File: src/rtl/lcd_frame_writer.sv
// Packs the 2-bit pixel stream four to a byte and writes it into the back
// bank of a double-buffered framebuffer, swapping banks after each frame.
module lcd_frame_writer #(
   parameter int H_PIXELS        = 160,
   parameter int V_PIXELS        = 144,
   parameter int PIX_PER_WORD    = 4,
   parameter int WORDS_PER_FRAME = 5760,
   parameter int FB_ADDR_WIDTH   = 14,
   parameter int BUF_DEPTH       = 4
) (
   input  logic                     clk_in,
   input  logic                     rst_in,
   input  logic                     lcd_on_in,
   input  logic                     frame_start_in,
   input  logic [1:0]               pixel_in,
   input  logic                     pixel_valid_in,
   output logic [FB_ADDR_WIDTH-1:0] fb_addr_out,
   output logic [7:0]               fb_data_out,
   output logic                     fb_valid_out,
   input  logic                     fb_ready_in,
   output logic                     front_bank_out,
   output logic                     frame_done_out,
   output logic                     overflow_out
);

   localparam int AW = FB_ADDR_WIDTH;
   localparam int PW = $clog2(BUF_DEPTH);
   localparam int CW = PW + 1;

   typedef enum logic [1:0] {
      IDLE,
      ACTIVE,
      DRAIN
   } state_t;

   typedef struct packed {
      logic [AW-1:0] addr;
      logic [7:0]    data;
   } fb_word_t;

   state_t        state;
   logic [7:0]    x_cnt;
   logic [7:0]    y_cnt;
   logic [5:0]    pack_q;
   logic [AW-1:0] word_addr;

   fb_word_t      buf_q [BUF_DEPTH];
   logic [PW-1:0] wr_ptr;
   logic [PW-1:0] rd_ptr;
   logic [CW-1:0] cnt_q;

   logic          buf_empty;
   logic          buf_full;
   logic          pop;
   logic          push;
   logic          drop;
   logic          start_ok;
   logic          take_pix;
   logic          word_done;
   logic          last_pix;
   logic          swap;
   logic          stray;
   logic [AW-1:0] base_next;
   logic [PW-1:0] rd_next;
   logic [CW-1:0] cnt_left;
   logic [CW-1:0] cnt_next;
   fb_word_t      new_word;

   always_comb begin
      buf_empty = (cnt_q == '0);
      buf_full  = (cnt_q == CW'(BUF_DEPTH));
      pop       = !buf_empty && fb_ready_in;
      start_ok  = frame_start_in && lcd_on_in;
      take_pix  = (state == ACTIVE) && lcd_on_in
                  && !frame_start_in && pixel_valid_in;
      word_done = take_pix
                  && (x_cnt[1:0] == 2'(PIX_PER_WORD - 1));
      last_pix  = take_pix
                  && (x_cnt == 8'(H_PIXELS - 1))
                  && (y_cnt == 8'(V_PIXELS - 1));
      push      = word_done && (!buf_full || pop);
      drop      = word_done && buf_full && !pop;
      swap      = (state == DRAIN) && lcd_on_in && buf_empty;
      stray     = pixel_valid_in && !start_ok
                  && (((state == IDLE) && lcd_on_in)
                      || (state == DRAIN));
      // a frame starting on the swap cycle targets the bank just vacated
      base_next = (swap ? front_bank_out : !front_bank_out)
                  ? AW'(WORDS_PER_FRAME) : '0;
      new_word  = {word_addr, pixel_in, pack_q};
      rd_next   = rd_ptr + PW'(pop);
      cnt_left  = cnt_q - CW'(pop);
      cnt_next  = cnt_left + CW'(push);
   end

   always_ff @(posedge clk_in or negedge rst_in) begin
      if (!rst_in) begin
         state          <= IDLE;
         x_cnt          <= '0;
         y_cnt          <= '0;
         pack_q         <= '0;
         word_addr      <= '0;
         front_bank_out <= 1'b0;
         frame_done_out <= 1'b0;
      end else begin
         frame_done_out <= swap;
         if (swap) begin
            front_bank_out <= !front_bank_out;
         end
         if (!lcd_on_in) begin
            state  <= IDLE;
            x_cnt  <= '0;
            y_cnt  <= '0;
            pack_q <= '0;
         end else if (frame_start_in) begin
            state     <= ACTIVE;
            y_cnt     <= '0;
            word_addr <= base_next;
            x_cnt     <= pixel_valid_in ? 8'd1 : 8'd0;
            pack_q    <= {4'b0, pixel_valid_in ? pixel_in : 2'b00};
         end else begin
            unique case (state)
               IDLE: state <= IDLE;
               ACTIVE: begin
                  if (pixel_valid_in) begin
                     case (x_cnt[1:0])
                        2'd0:    pack_q[1:0] <= pixel_in;
                        2'd1:    pack_q[3:2] <= pixel_in;
                        2'd2:    pack_q[5:4] <= pixel_in;
                        default: pack_q      <= pack_q;
                     endcase
                     if (word_done) begin
                        word_addr <= word_addr + AW'(1);
                     end
                     if (x_cnt == 8'(H_PIXELS - 1)) begin
                        x_cnt <= '0;
                        if (y_cnt != 8'(V_PIXELS - 1)) begin
                           y_cnt <= y_cnt + 8'd1;
                        end
                     end else begin
                        x_cnt <= x_cnt + 8'd1;
                     end
                     if (last_pix) begin
                        state <= DRAIN;
                     end
                  end
               end
               DRAIN: begin
                  if (buf_empty) begin
                     state <= IDLE;
                  end
               end
               default: state <= IDLE;
            endcase
         end
      end
   end

   always_ff @(posedge clk_in or negedge rst_in) begin
      if (!rst_in) begin
         overflow_out <= 1'b0;
      end else if (start_ok) begin
         overflow_out <= 1'b0;
      end else if (drop || stray) begin
         overflow_out <= 1'b1;
      end
   end

   always_ff @(posedge clk_in) begin
      if (push) begin
         buf_q[wr_ptr] <= new_word;
      end
   end

   // head is re-registered every cycle so the port holds while stalled
   always_ff @(posedge clk_in or negedge rst_in) begin
      if (!rst_in) begin
         wr_ptr       <= '0;
         rd_ptr       <= '0;
         cnt_q        <= '0;
         fb_valid_out <= 1'b0;
         fb_addr_out  <= '0;
         fb_data_out  <= '0;
      end else begin
         wr_ptr       <= wr_ptr + PW'(push);
         rd_ptr       <= rd_next;
         cnt_q        <= cnt_next;
         fb_valid_out <= (cnt_next != '0);
         if (cnt_left != '0) begin
            fb_addr_out <= buf_q[rd_next].addr;
            fb_data_out <= buf_q[rd_next].data;
         end else if (push) begin
            fb_addr_out <= new_word.addr;
            fb_data_out <= new_word.data;
         end
      end
   end

endmodule
File: config.mk
export PLATFORM = asap7
export DESIGN_NAME = lcd_frame_writer
export DESIGN_NICKNAME = d
export VERILOG_FILES = /design/src/rtl/lcd_frame_writer.sv
export SDC_FILE = /design/constraint.sdc
export NUM_CORES = 1
export LEC_CHECK = 0
export ABC_AREA = 1
export BUFFER_PORTS_ARGS = -buffer_cell BUFx2_ASAP7_75t_R
export CAP_MARGIN = 10
export CELL_PAD_IN_SITES_DETAIL_PLACEMENT = 1
export CELL_PAD_IN_SITES_GLOBAL_PLACEMENT = 1
export CORE_MARGIN = 2.5
export CORE_UTILIZATION = 50
export CORNER = TC
export CTS_CLUSTER_DIAMETER = 25
export CTS_CLUSTER_SIZE = 28
export DETAILED_ROUTE_END_ITERATION = 8
export PLACE_DENSITY_LB_ADDON = 0.1
export SYNTH_ARGS = -nofsm -noshare
export SYNTH_HDL_FRONTEND = slang
export SYNTH_SLANG_ARGS = --single-unit
File: constraint.sdc
# times in ps, capacitances in fF
create_clock -name clk_in -period 850 [get_ports clk_in]
set_clock_uncertainty 15 [all_clocks]
set_input_delay 170 -clock clk_in [delete_from_list [all_inputs] [get_ports clk_in]]
set_output_delay 170 -clock clk_in [all_outputs]
set_load 1 [all_outputs]
Yosys cells after proc, flatten, opt, wreduce, memory -nomap -nowiden. Memory sizes are Yosys's and may differ from the RTL's. Cells that the tools add are included.

$add $sub $neg: 7. Equal/unequal tests: 19. Muxes and demuxes: 40. Reductions and logical operators: 42.

Operators by type and width (count): $mux W8 (13); $mux W14 (6); $mux W6 (4); $ne A3 B1 Y1 const B (7); $mux W2 (9); $add A8 B1 Y8 const B (2); $eq A8 B8 Y1 const B (2); $logic_and A1 B1 Y1 (16); $add A14 B1 Y14 const B (1); $mux W13 (1); $ne A4 B4 Y1 const B (3); $reduce_and A3 Y1 (4); $reduce_bool A2 Y1 (5); $ne A8 B8 Y1 const B (1); $reduce_and A4 Y1 (2); $eq A2 B2 Y1 const B (3); $logic_not A1 Y1 (6); $mux W1 (6); $reduce_bool A3 Y1 (2); $add A2 B1 Y2 (2); $eq A2 B1 Y1 const B (2); $logic_not A2 Y1 (2); $pmux W2 S2 (1); $add A3 B1 Y3 (1); 5 further kinds (7).

Register bits after elaboration: 71. RAM bits: 88. Word-level logic and storage cells: 125. Memories kept: 1.

Memories: buf_q (depth 4, width 22, read ports 1, clocked after Yosys merged registers in 0, wr ports 1, RTL line 47) `fb_word_t buf_q [BUF_DEPTH];`.

Longest topological paths before layout. Gate-level depths: netlist of the first run.

Word-level depth: 11. Depth in mapped cells: 11.

Worst setup path before layout of the first run. No wires, ideal clock.

Path kind: input-to-reg. From: input port frame_start_in. To: register fb_addr_out[8]. Setup time: 27.6 ps. Arrival time: 377.5 ps. Path slack: 429.9 ps. Stages: 10. Cells stage by stage: BUFx6f -> INVx5 -> NAND2x2 -> NOR2x2 -> NAND3x2 -> BUFx4f -> AND2x4 -> BUFx6f -> AOI21x1 -> OAI21x1.

Word-level cells in the longest chain between the ends: 6.

Ends and longest elaborated chain: start: declaration (RTL line 14) `input logic frame_start_in,`; $logic_not A1 Y1 (RTL line 75) `&& !frame_start_in && pixel_valid_in;`; $logic_and A1 B1 Y1 (2 in series) (RTL line 75); $logic_and A1 B1 Y1 (RTL line 77) `&& (x_cnt[1:0] == 2'(PIX_PER_WORD - 1));`; $logic_and A1 B1 Y1 (RTL line 81) `push = word_done && (!buf_full || pop);`; $reduce_bool A2 Y1 (no line); end signal: assignment (RTL line 190) `fb_addr_out <= buf_q[rd_next].addr;`; end signal: assignment (RTL line 193) `fb_addr_out <= new_word.addr;`; end: declaration (RTL line 17) `output logic [FB_ADDR_WIDTH-1:0] fb_addr_out,`.

Every way passes these cells. A chain may end at the register's enable or synchronous reset.

Worst setup path after layout of the first run.
From: input port frame_start_in. To: memory buf_q[3][18] (netlist bit).

Word-level cells in the longest chain between the ends: 7.

Ends and longest elaborated chain: $logic_not A1 Y1 (RTL line 75); $logic_and A1 B1 Y1 (2 in series) (RTL line 75); $logic_and A1 B1 Y1 (RTL line 77); $logic_and A1 B1 Y1 (RTL line 81); $mux W1 (RTL line 170) `if (push) begin`; $mux W1 (not written as such) (RTL line 171) `buf_q[wr_ptr] <= new_word;`; end: declaration (RTL line 47).

Every way passes these cells.

==> reports/summary.txt, run 1 <==
Root Driver = BUFx4
outcome = completed
n_diodes = 0
flops & latches, synth = 159
Seq pwr share = 0.326
Int Power = 0.4452 mW
Yosys top cell area share = 0.2089
Unique masters post-synth = 36
HP Start = buf_q[2][9]
Post-Syn Instances = 1007
Num CTS Buffers = 17
fmax = 1878 MHz
worst reg2reg endpoint = buf_q[3][18]
quantity of gates resized following cts = 0
Reg-to-Reg Start = state[1]
CP Launch Point = frame_start_in
relative slew slack = 0.1564
Sequential Area = 52.58 sq um
Crit path largest cell delay = 91 ps
RSZ-0062 raised after global routing = false
Post-DP Area = 134.3 sq um
leakage power = 105.7 nW
DR WL M4 = 169 um
CP startpoint kind = input pin
Max Slew Vio Count = 0
H-tree Lvls = 4
Max VDD drop = 3.804 mV
CP max-delay cell = NOR2x2
GR Overflow Total = 0
CTS tree = done
Die Wd = 21.05 um
Setup CP Type = in2reg
clk buf depth = 2
CTS clk-pin slew, worst paths = 16 ps
crit-path cells = BUFx2 > INVx5 > NAND2x2 > NOR2x2 > NAND3x2 > INVx3 > NAND2x2 > NOR2x2 > NAND2x1 > NAND2x1
WP data arrival = 589 ps
Final #Nets = 1097
Detail Route M3 WL = 1.363 mm
drt wl/cell = 2.192 um
worst-path fanout max = 32
power per cell area = 5589 nW/um^2
min-delay worst type = reg2reg
die area = 443.2 sq um
Rows = 58
Detailed Route WL = 2.670 mm
synth top area cells = DFFASRHQNx1, DFFHQNx1, NAND2x1
Multi-input gate area = 65.30 sq um
post-route M2 wirelength = 1.094 mm
Core ar. = 250.3 sq um
syn avg cell area = 0.1280 sq um
WP data required = 906 ps
Post-Syn Area = 128.9 sq um
fillers = 1823
I/O pin total = 34
clk sinks = 159
drt initial violations = 185
Tmin final = 532.6 ps
Final ANT Viol Nets = 0
Hold Fails Final Rpt = 0
Syn-to-layout area delta = 8.124%
Final Cell Area = 139.3 sq um
clock latency on the worst-skew pair = 86 ps
Vias/cell = 6.838
FF-to-FF path depth = 8
first-pass GRT wire length = 4.207 mm
GRT Total Usage = 0.07453
Final Setup Violations = 0
hold path cells = 1
max capacitance violation total = 0
Sw Share = 0.4281
total of warnings raised by yosys = 1
Starting Density = 0.5148
Worst setup EP type = flop
Die Height = 21.05 um
Pre-antenna DRT Iters = 3
sw power = 0.3334 mW
Least-Margin Pin Slew = 270.0 ps
Gate power share = 0.430
post-CTS setup buffers = 0
vias in the first global route = 8020
Final period util = 0.6266
number of buffers added on ports = 33
Hold EP = buf_q[2][9]
DRC Markers = 0
area leader, netlist = DFFASRHQNx1
Clk pwr share = 0.244
internal reg-to-reg setup slack = 359 ps
vias = 8329
layout cell share with drive strength beyond 1 = 0.1298
GP Congestion = 0.5547
largest net degree at the start of global routing = 63
Detail Placement HPWL = 1.814 mm
Final TNS setup = 0 ps
CTS Hold Bufs = 0
register area share after synthesis = 0.4080
Hold WS = 36.46 ps
-- placed cells by master, fill, tap and decap left out, drive strengths merged, types with 3 or more instances in the layout --
cell type  Yosys  layout
AND2          18      18
AND3          17      17
AO21          20      20
AO32           3       3
AOI21         36      36
AOI211        24      24
BUF           48      62
DFFASRHQN     71      71
DFFHQN        88      88
INV          152     162
NAND2        206     206
NAND3          4       4
NOR2         143     143
NOR3           4       4
OA21          29      29
OAI21         91      91
OR3           12      12
OR4           24      24
TIEHI          1      71
XOR2           9       9
-- through the flow --
stage | utilization | setup slack, ps | total power [mW] | instances
after floorplan | - | 429.9 | 0.5459 | 1077
after global placement | 0.5365 | 247.6 | 0.5945 | 1186
after detailed placement | 0.5365 | 237.3 | 0.5969 | 1186
after CTS | 0.5566 | 318.8 | 0.7831 | 1218
after global routing | 0.5566 | 297.5 | 0.8099 | 1218
final | 0.5566 | 317.4 | 0.7786 | 1218
-- layout make-up --
cell class              instances  area share
clock buffers                  21     0.02721
clock inverters                11    0.008895
inverters                     152     0.04856
multi-input cells             647      0.4687
flip-flops and latches        159      0.3774
well taps                     116     0.02428
tie cells                      71     0.02229
repair buffers                 41     0.02271
-- cells in the mapped netlist --
cell and count:
AND2x2 17, AND2x4 1, AND3x1 17, AND4x1 1, AO21x1 20, AO32x1 3
AOI211x1 24, AOI21x1 36, AOI221x1 1, AOI22x1 1, BUFx2 28, BUFx3 13
BUFx4f 1, BUFx6f 6, DFFASRHQNx1 71, DFFHQNx1 88, INVx1 148, INVx2 2
INVx3 1, INVx5 1, NAND2x1 203, NAND2x2 3, NAND3x1 3, NAND3x2 1
NOR2x1 141, NOR2x2 2, NOR3x1 4, OA211x2 2, OA21x2 29, OAI21x1 91
OR2x2 1, OR3x1 12, OR4x1 24, TIEHIx1 1, XNOR2x2 1, XOR2x2 9
-- state kept, by name, indices dropped and copies added (netlist names), 3 cells and up --
name / cells
fb_addr_out: 14
cnt_q: 3
fb_data_out: 8
word_addr: 14
buf_q: 88
pack_q: 6
x_cnt: 8
y_cnt: 8
-- cells by family after synthesis --
family | count (synthesis) | share of synthesized area
other | 1 | 0.0003394
DFF | 159 | 0.4080
xor gates and xnor gates | 10 | 0.01245
and+or+nand+nor | 430 | 0.3030
AOI/OAI and AO/OA | 207 | 0.1913
buffers and inverters | 200 | 0.08486
-- power groups by stage --
stage                     combinational, mW  clock [mW]  sequential (mW)
after floorplan                       0.289           0            0.257
after global routing                  0.357       0.198            0.255
after detailed placement              0.337           0            0.260
final                                 0.335       0.190            0.254
after global placement                0.335           0            0.260
after CTS                             0.337       0.192            0.254
-- routing by layer --
| layer | track usage | up-vias | share of wire |
|---|---|---|---|
| M7 | 0 | - | 0 |
| M6 | 0 | 0 | 0 |
| M5 | 0.01465 | 0 | 0.016 |
| M4 | 0.01579 | 37 | 0.063 |
| M3 | 0.1584 | 293 | 0.51 |
| M2 | 0.1708 | 4747 | 0.41 |
| M1 | - | 3252 | - |
-- how the worst max path moves through the flow --
| stage | to | slack [ps] |
|---|---|---|
| final | buf_q[3][18] | 317 |
| after global placement | buf_q[3][18] | 248 |
| after detailed placement | buf_q[3][7] | 237 |
| after CTS | buf_q[3][18] | 319 |
| after global routing | buf_q[3][18] | 298 |
| after floorplan | fb_addr_out[8] | 430 |
-- critical path: cells and delay by family --
family,cells,cell delay (ps)
AND/OR/NAND/NOR,7,333
buffers and inverters,3,71
No activity file was read; power rests on OpenSTA's default activity.
==> run 2: changes to the inputs <==
==> constraint.sdc (replaced) <==
# times in ps, capacitances in fF
create_clock -name clk_in -period 520 [get_ports clk_in]
set_clock_uncertainty 15 [all_clocks]
set_input_delay 104 -clock clk_in [delete_from_list [all_inputs] [get_ports clk_in]]
set_output_delay 104 -clock clk_in [all_outputs]
set_load 1 [all_outputs]
==> reports/summary.txt, run 2 (synthesized netlist as in run 1, its figures left out) <==
outcome = completed
Final #Nets = 1109 (+1.1%)
Sw Share = 0.4102 (-0.01797)
fillers = 1818 (-0.27%)
H-tree Lvls = 4 (unchanged)
DR WL M4 = 215 um (+27%)
max FFs per register = 88 (unchanged)
CTS Hold Bufs = 0 (unchanged)
Final period util = 0.7491
Detailed Route WL = 2.663 mm (-0.26%)
fmax = 2567 MHz
Gate power share = 0.410 (-0.020)
Reg-to-Reg Start = state[1]
GRT Total Usage = 0.07448 (about the same)
Final Setup Violations = 0 (unchanged)
largest registers = buf_q: 88 flops, fb_addr_out: 14 flops, word_addr: 14 flops
leakage power = 111.4 nW (+5.4%)
drt initial violations = 156 (-16%)
post-route M2 wirelength = 1.082 mm (-1.1%)
internal reg-to-reg setup slack = 130 ps (-228 ps)
Int Power = 0.7969 mW (+79%)
worst reg2reg endpoint = fb_data_out[2]
Hold Fails Final Rpt = 0 (unchanged)
highest metal used = M5
Die Height = 21.05 um (unchanged)
CP max-delay cell = DFFASRHQNx1
Clk pwr share = 0.285 (+0.041)
Seq pwr share = 0.306 (-0.020)
CP Launch Point = state[1]
crit-path cells = NAND3x1 > NOR2x2 > NAND3x2 > BUFx3 > AND2x4 > AOI21x1 > OAI21x1
Detail Route M3 WL = 1.329 mm (-2.5%)
CTS tree = done
I/O pin total = 34 (unchanged)
Die Wd = 21.05 um (unchanged)
most frequent cells in the layout = NAND2x1, INVx1, NOR2x1, OAI21x1, DFFHQNx1
CTS clk-pin slew, worst paths = 19 ps (+3 ps)
DRC Markers = 0 (unchanged)
largest net degree at the start of global routing = 72 (+14%)
Max Slew Vio Count = 0 (unchanged)
Least-Margin Pin Slew = 195.3 ps (-74.62 ps)
final worst slack = 130.5 ps (-186.9 ps)
Final ANT Viol Nets = 0 (unchanged)
FF-to-FF path depth = 7 (-1)
min-delay worst type = in2async
worst-path fanout max = 22 (-31%)
post-CTS setup buffers = 0 (unchanged)
WP data required = 566 ps (-340 ps)
WP data arrival = 436 ps (-153 ps)
vias in the first global route = 8034 (+0.17%)
clock latency on the worst-skew pair = 85 ps (about the same)
quantity of gates resized following cts = 0 (unchanged)
Post-Layout Cell Count = 1230 (+0.99%)
Detail Placement HPWL = 1.811 mm (-0.21%)
Syn-to-layout area delta = 10.66%
drt wl/cell = 2.165 um (-1.2%)
sw power = 0.5543 mW (+66%)
layout cell share with drive strength beyond 1 = 0.1391 (+0.009374)
Pre-antenna DRT Iters = 3 (unchanged)
clk sinks = 159 (unchanged)
GP Congestion = 0.5415 (-2.4%)
number of buffers added on ports = 33 (unchanged)
Rows = 58 (unchanged)
power per cell area = 9477 nW/um^2 (+70%)
first-pass GRT wire length = 4.227 mm (+0.48%)
Max VDD drop = 4.927 mV (+30%)
Root Driver = BUFx4
Crit path largest cell delay = 77 ps (-14 ps)
Final TNS setup = 0 ps (unchanged)
Setup CP Type = reg2reg
Tmin final = 389.5 ps
most common cell after layout, fill and taps aside = NAND2x1
vias = 8415 (+1.0%)
Num CTS Buffers = 17 (unchanged)
Worst setup EP type = flop
max capacitance violation total = 0 (unchanged)
CP startpoint kind = flop
placed cells = 1198 (+1.0%)
Core ar. = 250.3 sq um (unchanged)
die area = 443.2 sq um (unchanged)
relative slew slack = 0.3895 (+0.2332)
Starting Density = 0.5148 (unchanged)
Placement Setup Slack = 73.70 ps (-163.6 ps)
RSZ-0062 raised after global routing = false
clk buf depth = 2 (unchanged)
Top reg by flops = buf_q
n_diodes = 0 (unchanged)
Vias/cell = 6.841 (about the same)
GR Overflow Total = 0 (unchanged)
==> run 2: changes by cell type in the layout (fill, tap and decap cells not counted), moves of 2 or more <==
| cell | delta |
|---|---|
| BUFx3 | +6 |
| BUFx6f | +6 |
| INVx3 | -5 |
| BUFx2 | -3 |
| BUFx24 | +3 |
| CKINVDCx5p33 | +3 |
| BUFx10 | +2 |
| INVx5 | -2 |
==> run 2: how the worst max path moves through the flow <==
stage                      to  cells after the start
2_1_floorplan  fb_addr_out[8]                     10
3_3_place_gp   fb_data_out[6]                      9
3_5_place_dp   fb_addr_out[1]                      9
4_1_cts        fb_data_out[2]                      7
5_1_grt        fb_data_out[2]                      7
6_report       fb_data_out[2]                      7
==> run 2: area by class of cell <==
class | instances | area [sq um] | share of cell area
Tap cell | 116 | 3.383 | 0.02372
Timing Repair Buffer | 53 | 4.564 | 0.03200
Sequential cell | 159 | 52.58 | 0.3687
Clock inverter | 8 | 1.487 | 0.01043
Multi-Input combinational cell | 647 | 65.30 | 0.4580
Inverter | 152 | 6.765 | 0.04744
Tie cell | 71 | 3.106 | 0.02178
Clock buffer | 24 | 5.409 | 0.03793
==> run 2: stage by stage <==
stage	cell area [sq um]	total power, mW	util	hold slack [ps]
2_1_floorplan	131.9	0.8922	-	35.17
3_3_place_gp	135.7	0.9771	0.5421	36.12
3_5_place_dp	135.7	0.9828	0.5421	36.70
4_1_cts	142.6	1.363	0.5697	26.98
5_1_grt	142.6	1.403	0.5697	22.98
6_report	142.6	1.351	0.5697	24.64
==> run 2: routing by layer <==
| metal | vias to the layer above | track usage |
|---|---|---|
| M1 | 3276 | - |
| M7 | - | 0 |
| M5 | 0 | 0.01122 |
| M4 | 38 | 0.01677 |
| M2 | 4742 | 0.1790 |
| M6 | 0 | 0 |
| M3 | 359 | 0.1531 |
==> run 2: critical path, delay by kind of cell (launching register included) <==
family                 cells  cell delay, ps
flip-flops                 1              77
AND/OR/NAND/NOR            4             179
AO/OA/AOI/OAI              2              35
buffers and inverters      1              54
==> run 2: power by group through the flow <==
stage               Sequential [mW]  Clock (mW)  Combinational [mW]
floorplan                     0.420           0               0.472
global placement              0.423           0               0.554
detailed placement            0.424           0               0.559
CTS                           0.414       0.388               0.561
global route                  0.415       0.399               0.589
finish                        0.413       0.385               0.554
==> run 3: changes to the inputs <==
==> constraint.sdc (replaced) <==
# times in ps, capacitances in fF
create_clock -name clk_in -period 400 [get_ports clk_in]
set_clock_uncertainty 15 [all_clocks]
set_input_delay 80 -clock clk_in [delete_from_list [all_inputs] [get_ports clk_in]]
set_output_delay 80 -clock clk_in [all_outputs]
set_load 1 [all_outputs]
==> reports/summary.txt, run 3 (synthesized netlist as in run 1, its figures left out) <==
I/O pin total = 34 (unchanged)
clk sinks = 159 (unchanged)
post-layout power = 1.772 mW (+31%)
n_diodes = 0 (unchanged)
CP max-delay cell = DFFASRHQNx1
Setup CP Type = reg2reg
clock latency on the worst-skew pair = 89 ps (+4 ps)
fillers = 1794 (-1.3%)
CTS tree = done
Gate power share = 0.415 (+0.005)
Syn-to-layout area delta = 10.98%
clk buf depth = 2 (unchanged)
Crit path largest cell delay = 75 ps (-2 ps)
layout cell share with drive strength beyond 1 = 0.1453 (+0.006138)
drt initial violations = 144 (-7.7%)
Max Slew Vio Count = 0 (unchanged)
leakage power = 113.4 nW (+1.7%)
Hold Fails Final Rpt = 0 (unchanged)
Rows = 58 (unchanged)
CP Buf/Inv Count = 2 (+1)
vias = 8494 (+0.94%)
outcome = completed
sw power = 0.7110 mW (+28%)
power per cell area = 12390 nW/um^2 (+31%)
most frequent cells in the layout = NAND2x1, INVx1, NOR2x1, OAI21x1, DFFHQNx1
WP data required = 464 ps (-102 ps)
die area = 443.2 sq um (unchanged)
Multi-input gate area = 65.30 sq um (unchanged)
Crit path max-delay family = simple AND/OR/NAND/NOR gates
min-delay worst type = in2async
Num CTS Buffers = 17 (unchanged)
Int Power = 1.061 mW (+33%)
fmax = 2762 MHz (+7.6%)
Core ar. = 250.3 sq um (unchanged)
crit-path cells = NAND2x1 > INVx1 > NAND2x1 > NAND3x2 > OR3x1 > BUFx6f > NAND2x1 > NAND2x1
Root Driver = BUFx4
Detailed Route WL = 2.786 mm (+4.6%)
GR Layer Usage M3 = 0.1621 (+0.009079)
Die Height = 21.05 um (unchanged)
Final ANT Viol Nets = 0 (unchanged)
Least-Margin Pin Slew = 132.8 ps (-62.54 ps)
most common cell after layout, fill and taps aside = NAND2x1
Top Usage Layer GRT = M2
CP most frequent cell = NAND2x1
WP data arrival = 426 ps (-10 ps)
Clk pwr share = 0.282 (-0.003)
Max VDD drop = 3.932 mV (-20%)
Pre-antenna DRT Iters = 4 (+1)
number of buffers added on ports = 33 (unchanged)
max FFs per register = 88 (unchanged)
Vias/cell = 6.861 (+0.29%)
M4 usage = 0.01888 (+0.002118)
CTS clk-pin slew, worst paths = 18 ps (about the same)
Tmin final = 362.1 ps (-27.44 ps)
Sequential Area = 52.58 sq um (unchanged)
max capacitance violation total = 0 (unchanged)
GR Overflow Total = 0 (unchanged)
Final period util = 0.9052 (+0.1561)
DRC Markers = 0 (unchanged)
GRT Total Usage = 0.07753 (+0.003053)
post-CTS setup buffers = 0 (unchanged)
largest registers = buf_q: 88 flops, fb_addr_out: 14 flops, word_addr: 14 flops
M2 Resource Use GR = 0.1823 (+0.003319)
Sw Share = 0.4013 (-0.008893)
RSZ-0062 raised after global routing = false
Starting Density = 0.5148 (unchanged)
vias in the first global route = 8087 (+0.66%)
Top reg by flops = buf_q
GP Congestion = 0.5530 (+2.1%)
Die Wd = 21.05 um (unchanged)
CP startpoint kind = flop
drt wl/cell = 2.250 um (+3.9%)
worst-path fanout max = 12 (-45%)
Worst setup EP type = flop
Final #Nets = 1117 (+0.72%)
H-tree Lvls = 4 (unchanged)
Final TNS setup = 0 ps (unchanged)
Detail Placement HPWL = 1.920 mm (+6.1%)
relative slew slack = 0.5850 (+0.1954)
largest net degree at the start of global routing = 31 (-57%)
Seq pwr share = 0.303 (-0.003)
Final Setup Violations = 0 (unchanged)
first-pass GRT wire length = 4.352 mm (+3.0%)
==> run 3: worst paths after layout <==
check / slack [ps] / from / cells after the start / endpoint
min: 10 / rst_in / 2 / fb_data_out[4]
min in group clk_in: 13 / pixel_in[0] / 3 / buf_q[0][6]
max: 38 / cnt_q[0] / 8 / buf_q[3][20]
max reg2reg: 38 / cnt_q[0] / 8 / buf_q[3][20]
max in group asynchronous: 254 / rst_in / 3 / rd_ptr[0]
min reg2reg: 37 / buf_q[2][1] / 1 / buf_q[2][1]
==> run 3: metrics by stage <==
step           utilization  hold slack (ps)  std cells  area (sq um)  worst slack, ps
6_report            0.5713            10.36       1238         143.0            37.92
4_1_cts             0.5713            14.22       1238         143.0            39.81
3_3_place_gp        0.5460            36.34       1205         136.7            12.60
5_1_grt             0.5713            11.27       1238         143.0            28.06
2_1_floorplan            -            35.17       1077         131.9            69.90
3_5_place_dp        0.5460            36.79       1205         136.7            4.650
==> run 3: layout make-up <==
class | count | share of cell area
tap | 116 | 0.02365
multi-input combinational | 647 | 0.4567
tie | 71 | 0.02172
sequential | 159 | 0.3677
clock inverter | 4 | 0.002243
inverter | 152 | 0.04731
timing repair buffer | 61 | 0.03915
clock buffer | 28 | 0.04160
==> run 3: power by group through the flow <==
stage | sequential [mW] | combinational (mW) | clock, mW
floorplan | 0.546 | 0.614 | 0
global placement | 0.549 | 0.737 | 0
detailed placement | 0.551 | 0.743 | 0
CTS | 0.538 | 0.745 | 0.503
global route | 0.540 | 0.780 | 0.516
finish | 0.537 | 0.735 | 0.500
==> run 3: repair_timing <==
item	4_1_cts	5_1_grt
hold buffers	1	0
resized for setup	0	0
endpoints found under the hold margin	1	0
==> run 3: per-layer routing <==
| layer | up-vias | part of all wire | wire, um |
|---|---|---|---|
| M1 | 3292 | - | - |
| M2 | 4843 | 0.41 | 1140 |
| M3 | 319 | 0.51 | 1423 |
| M4 | 36 | 0.069 | 191 |
| M5 | 2 | 0.0093 | 26 |
| M6 | 2 | 0 | 0 |
| M7 | - | 0.0018 | 5 |
